**config.mk**
```make
export PLATFORM = ihp-sg13g2
export DESIGN_NAME = debug_display_flat
export DESIGN_NICKNAME = d
export VERILOG_FILES = /design/src/rtl/debug_display_if.sv /design/src/rtl/debug_display.sv /design/src/flat_wrapper.sv
export SDC_FILE = /design/constraint.sdc
export NUM_CORES = 1
export LEC_CHECK = 0
export BUFFER_PORTS_ARGS = -buffer_cell sg13g2_buf_1
export CAP_MARGIN = 30
export CORE_MARGIN = 35
export CORE_UTILIZATION = 30
export DETAILED_ROUTE_END_ITERATION = 10
export GPL_TIMING_DRIVEN = 0
export MAX_ROUTING_LAYER = Metal4
export SLEW_MARGIN = 20
export SYNTH_ARGS = -nofsm -noshare
export SYNTH_HDL_FRONTEND = slang
export SYNTH_SLANG_ARGS = --single-unit
export TNS_END_PERCENT = 10
```
**constraint.sdc**
```tcl
create_clock -name clk -period 1.2 [get_ports clk]
set_input_delay 0.06 -clock clk [delete_from_list [all_inputs] [get_ports clk]]
set_output_delay 0.06 -clock clk [all_outputs]
set_load 0.03 [all_outputs]
```
**src/rtl/debug_display_if.sv**
```systemverilog
// Debug-display port bundle: debug mux byte/selector, operator controls and LED digit drive.
interface debug_display_if;
  logic [7:0] din;
  logic       step;
  logic       auto_en;
  logic       freeze;
  logic       blank_en;
  logic [1:0] dsel;
  logic [3:0] sel_led;
  logic [6:0] seg;
  logic [1:0] an;

  modport master (
    output din, step, auto_en, freeze, blank_en,
    input  dsel, sel_led, seg, an
  );

  modport slave (
    input  din, step, auto_en, freeze, blank_en,
    output dsel, sel_led, seg, an
  );
endinterface

```
**src/rtl/debug_display.sv**
```systemverilog
// Two-digit hex debug display: steps/auto-cycles a 2-bit mux selector and
// multiplexes the captured byte onto an active-low 7-segment pair.
module debug_display #(
  parameter int unsigned REFRESH_DIV = 16,
  parameter int unsigned AUTO_DIV    = 64
) (
  input  logic           clk,
  input  logic           rst_n,
  debug_display_if.slave bus
);

  localparam int unsigned RW = $clog2(REFRESH_DIV);
  localparam int unsigned AW = $clog2(AUTO_DIV);
  localparam logic [RW-1:0] REF_LAST  = RW'(REFRESH_DIV - 1);
  localparam logic [AW-1:0] AUTO_LAST = AW'(AUTO_DIV - 1);

  logic [2:0]    sync_q,     sync_d;
  logic [1:0]    vld_q,      vld_d;
  logic          arm_q,      arm_d;
  logic [AW-1:0] auto_cnt_q, auto_cnt_d;
  logic [RW-1:0] ref_cnt_q,  ref_cnt_d;
  logic          digit_q,    digit_d;
  logic [1:0]    dsel_q,     dsel_d;
  logic [7:0]    disp_q,     disp_d;

  logic       step_rise;
  logic       auto_pulse;
  logic [3:0] nib;
  logic [6:0] seg_raw;
  logic [6:0] seg_out;

  function automatic logic [6:0] hex_seg(input logic [3:0] n);
    logic [6:0] s;
    s = 7'h7F;
    case (n)
      4'h0: s = 7'h40;
      4'h1: s = 7'h79;
      4'h2: s = 7'h24;
      4'h3: s = 7'h30;
      4'h4: s = 7'h19;
      4'h5: s = 7'h12;
      4'h6: s = 7'h02;
      4'h7: s = 7'h78;
      4'h8: s = 7'h00;
      4'h9: s = 7'h10;
      4'hA: s = 7'h08;
      4'hB: s = 7'h03;
      4'hC: s = 7'h46;
      4'hD: s = 7'h21;
      4'hE: s = 7'h06;
      4'hF: s = 7'h0E;
      default: s = 7'h7F;
    endcase
    return s;
  endfunction

  // Step edge detect is armed only once the synchroniser has seen step low,
  // so a button held through reset release does not count as a press.
  always_comb begin
    sync_d    = {sync_q[1:0], bus.step};
    vld_d     = {vld_q[0], 1'b1};
    arm_d     = arm_q | (vld_q[1] & ~sync_q[1]);
    step_rise = arm_q & sync_q[1] & ~sync_q[2];
  end

  // Auto-advance divider: cleared while disabled, paused while frozen.
  always_comb begin
    auto_cnt_d = auto_cnt_q;
    auto_pulse = 1'b0;
    if (!bus.auto_en) begin
      auto_cnt_d = '0;
    end else if (!bus.freeze) begin
      if (auto_cnt_q == AUTO_LAST) begin
        auto_cnt_d = '0;
        auto_pulse = 1'b1;
      end else begin
        auto_cnt_d = auto_cnt_q + AW'(1);
      end
    end
  end

  // Coincident step/auto pulses merge into a single advance; frozen pulses are dropped.
  always_comb begin
    dsel_d = dsel_q;
    disp_d = disp_q;
    if (!bus.freeze) begin
      disp_d = bus.din;
      if (step_rise || auto_pulse) begin
        dsel_d = dsel_q + 2'd1;
      end
    end
  end

  // Free-running digit refresh.
  always_comb begin
    ref_cnt_d = ref_cnt_q + RW'(1);
    digit_d   = digit_q;
    if (ref_cnt_q == REF_LAST) begin
      ref_cnt_d = '0;
      digit_d   = ~digit_q;
    end
  end

  always_ff @(posedge clk or negedge rst_n) begin
    if (!rst_n) begin
      sync_q     <= '0;
      vld_q      <= '0;
      arm_q      <= 1'b0;
      auto_cnt_q <= '0;
      ref_cnt_q  <= '0;
      digit_q    <= 1'b0;
      dsel_q     <= '0;
      disp_q     <= '0;
    end else begin
      sync_q     <= sync_d;
      vld_q      <= vld_d;
      arm_q      <= arm_d;
      auto_cnt_q <= auto_cnt_d;
      ref_cnt_q  <= ref_cnt_d;
      digit_q    <= digit_d;
      dsel_q     <= dsel_d;
      disp_q     <= disp_d;
    end
  end

  // Digit decode from registered state; blank_en is the only live input here.
  always_comb begin
    nib     = digit_q ? disp_q[7:4] : disp_q[3:0];
    seg_raw = hex_seg(nib);
    seg_out = seg_raw;
    if (digit_q && bus.blank_en && (nib == 4'h0)) begin
      seg_out = 7'h7F;
    end
  end

  assign bus.dsel    = dsel_q;
  assign bus.sel_led = 4'(4'b0001 << dsel_q);
  assign bus.seg     = seg_out;
  assign bus.an      = digit_q ? 2'b01 : 2'b10;

endmodule

```
**src/flat_wrapper.sv**
```systemverilog
// flat-port wrapper written by rule: the top's interface ports become plain ports
module debug_display_flat 
#(
  parameter int unsigned REFRESH_DIV = 16,
  parameter int unsigned AUTO_DIV    = 64
)
  (clk, rst_n, bus_din, bus_step, bus_auto_en, bus_freeze, bus_blank_en, bus_dsel, bus_sel_led, bus_seg, bus_an);
  debug_display_if bus_i ();
  input  logic clk;
  input  logic rst_n;
  input wire logic [$bits(bus_i.din)-1:0] bus_din;
  input wire logic [$bits(bus_i.step)-1:0] bus_step;
  input wire logic [$bits(bus_i.auto_en)-1:0] bus_auto_en;
  input wire logic [$bits(bus_i.freeze)-1:0] bus_freeze;
  input wire logic [$bits(bus_i.blank_en)-1:0] bus_blank_en;
  output wire logic [$bits(bus_i.dsel)-1:0] bus_dsel;
  output wire logic [$bits(bus_i.sel_led)-1:0] bus_sel_led;
  output wire logic [$bits(bus_i.seg)-1:0] bus_seg;
  output wire logic [$bits(bus_i.an)-1:0] bus_an;
  assign bus_i.din = bus_din;
  assign bus_i.step = bus_step;
  assign bus_i.auto_en = bus_auto_en;
  assign bus_i.freeze = bus_freeze;
  assign bus_i.blank_en = bus_blank_en;
  assign bus_dsel = bus_i.dsel;
  assign bus_sel_led = bus_i.sel_led;
  assign bus_seg = bus_i.seg;
  assign bus_an = bus_i.an;
  debug_display #(.REFRESH_DIV(REFRESH_DIV), .AUTO_DIV(AUTO_DIV)) u_core (.clk(clk), .rst_n(rst_n), .bus(bus_i));
endmodule
```
==> impl_metrics.csv <==
group,metric,value,unit
cts,numClockSinks,27,
critical_path,slowest_stage,"dfrbpq_2",
cts,cts_buffers,5,
critical_path,critPathLaunchType,"register",
pwr,power.leakage,324,nW
routing,vias,1027,
routing,ant_nets,0,
final_layout,layout_common_cells,"buf_1, dfrbpq_1, o21ai_1",
place,port_buffers,28,
pwr,irDropWorstVdd,0.00639,V
timing,setup_viol,7,
critical_path,cp_max_fo,8,
place,dp_hpwl,3.62,mm
cts,cts_tree,"done",
global_routing,gr-total-overflow,0,
synth,yosys_warnings,1,
pwr,p_per_area,703,mW/mm2
final_layout,nNetsFinal,193,
place,gp_congestion,0.618,
synth,ys_seq_elements,27,
routing,wl_metal4,40,um
critical_path,cp_data_required_time,1.14,ns
final_layout,final_util,37.4,%
cts,clk_pin_slew,0.05,ns
critical_path,critical_path.cell_chain,"buf_8 -> mux2_2 -> buf_8 -> buf_16 -> nor2b_2 -> a21oi_2 -> a22oi_1 -> buf_2",
routing,wl_per_cell,26.0,um
routing,metal3WireLength,2.02,mm
timing,whs,0.0546,ns
timing,fin_ws,-0.135,ns
timing,finalMaxSlewViolations,0,
timing,clock.fmax,749,MHz
final_layout,n_antenna_cell,0,
critical_path,crit_top_cell,"buf_8",
final_layout,drive_above_1_share,15.7,%
synth,syn_area,0.00249,mm2
synth,syn_nets,143,
synth,yosysSeqAreaShare,53.1,%
cts,clk_path_buf_depth,2,
routing,wl_metal2,2.57,mm
synth,ys_types,30,
critical_path,cp-end-kind,"output port",
place,dp_worst_setup_slack,-0.328,ns
timing,tightest_slew,0.328,ns
cts,ctsHtreeMaxLevel,2,
timing,fin_crit_sh,111,%
global_routing,grt_pass1_vias,1103,
final_layout,finalNonFillerCells,178,
global_routing,grt_pass1_wl,7.20,mm
routing,drt_iter0_drc,59,
die,die_y,161,um
timing,setup_tns,-0.695,ns
place,placed_area,0.00276,mm2
critical_path,critPathTopFamily,"buffers and inverters",
final_layout,stdcell_area,0.00295,mm2
timing,fin_crit,1.33,ns
routing,detail_route.first_pass.iterations,4,
hold_path,min_path_type,"primary input to register",
routing,wl,4.63,mm
die,pin_count,29,
place,dp.cells,166,
status,status,"finished, violations left",
die,well_tap_count,0,
timing,drv_fanout,0,
routing,drcViolationCount,0,
synth,synth_area_per_cell,19.3,um2
die,rows,23,
die,die_x,161,um
flow_run,cap_viol_max_count,0,
die,die-area,0.0260,mm2
global_routing,track_usage,3.39,%
critical_path,crit_type,"register to output port",
cts,root_buffer,"buf_4",
timing,hold_viol,0,
cts,clock_latency,0.19,ns
critical_path,cp.arrival,1.27,ns
critical_path,slowest_delay,0.20,ns
timing,skew,0.00412,ns
final_layout,area_delta_synth_final,18.3,%
routing,viasPerCell,5.77,
critical_path,critPathBufInv,4,
pwr,power.total,2.07,mW
global_routing,antenna_found_initial,0,
global_routing,grt_max_degree,9,
timing,slew_headroom,86.9,%
final_layout,mostFrequentLayoutCell,"buf_1",
timing,rsz0062_at_grt,"true",
die,core,0.00789,mm2
die,initial_core_util,31.6,%
synth,postSynthCellCount,129,
status,violations,"setup timing",
==> final timing paths <==
path                                           start  slack (ns)  cells past startpoint                    to
worst max register to register  u_core.auto_cnt_q[1]        0.23                      4    u_core.bus.dsel[1]
worst min register to register       u_core.vld_q[0]        0.20                      0       u_core.vld_q[1]
min in group asynchronous                      rst_n        0.22                      2  u_core.auto_cnt_q[4]
worst min-delay path                      bus_din[6]        0.05                      2      u_core.disp_q[6]
worst max-delay path                  u_core.digit_q       -0.13                      8            bus_seg[1]
max in group asynchronous                      rst_n        0.60                      3      u_core.disp_q[1]
==> registers in the layout, summed over array words and instances (netlist names) <==
register           cells
u_core.arm_q           1
u_core.auto_cnt_q      6
u_core.bus.dsel        2
u_core.digit_q         1
u_core.disp_q          8
u_core.ref_cnt_q       4
u_core.sync_q          3
u_core.vld_q           2
==> routing by layer <==
| metal | track usage [%] | vias up | share of wire, % |
|---|---|---|---|
| Metal3 | 3.96 | 12 | 44 |
| Metal4 | 0 | 0 | 0.86 |
| Metal1 | - | 565 | - |
| Metal2 | 6.05 | 450 | 55 |
| Metal5 | - | - | 0 |
==> report_power, final <==
part | switching, mW | internal (mW) | total, mW
logic | 0.249 | 0.185 | 0.435
registers | 0.0379 | 1.27 | 1.30
clock network | 0.175 | 0.156 | 0.332
total | 0.462 | 1.61 | 2.07
==> cells by family (layout without fill, tap and decap cells) <==
logic type,after synthesis,count (layout),share of synthesized area (%)
multiplexers,13,13,9.76
flip-flops,27,27,53.1
other,1,1,0.291
buffers and inverters,14,63,6.70
AO/OA/AOI/OAI,24,24,9.39
XOR/XNOR,9,9,5.24
AND/OR/NAND/NOR,41,41,15.5
==> area by class of cell <==
class                           count  area, um2
Buffer                              4       54.4
Sequential cell                    27       1320
Inverter                            8       43.5
Clock buffer                        5       72.6
Multi-Input combinational cell     87       1010
Fill cell                         504       4940
Tie cell                            1       7.26
Clock inverter                      1       5.44
Timing Repair Buffer               45        434
==> repair_timing <==
| item | 4_1_cts | 5_1_grt |
|---|---|---|
| pin swaps | 2 | 1 |
| setup buffers | 6 | 1 |
| setup endpoints to repair | 7 | 7 |
| hold buffers | 1 | 0 |
| endpoints found under the hold margin | 1 | 0 |
| resized for setup | 22 | 0 |
==> synth_stat cells <==
cell	instances	area, um2
a21o_1	1	12.7
a21oi_1	8	72.6
a21oi_2	1	14.5
a22oi_1	4	43.4
and2_1	6	54.4
and3_1	2	25.4
buf_1	1	7.26
buf_16	1	45.4
buf_2	1	9.07
buf_4	1	14.5
buf_8	2	47.2
dfrbpq_1	27	1320
inv_1	8	43.5
mux2_1	9	163
mux2_2	4	79.8
nand2_1	2	14.5
nand2b_1	1	9.07
nand3_1	2	18.1
nand3b_1	2	25.4
nand4_1	3	32.7
nor2_1	9	65.3
nor2b_1	5	45.4
nor2b_2	2	25.4
nor3_1	4	36.3
nor4_1	2	21.8
o21ai_1	10	90.7
or3_1	1	12.7
tiehi	1	7.26
xnor2_1	8	116
xor2_1	1	14.5
Power figures use the tool's default switching activity.
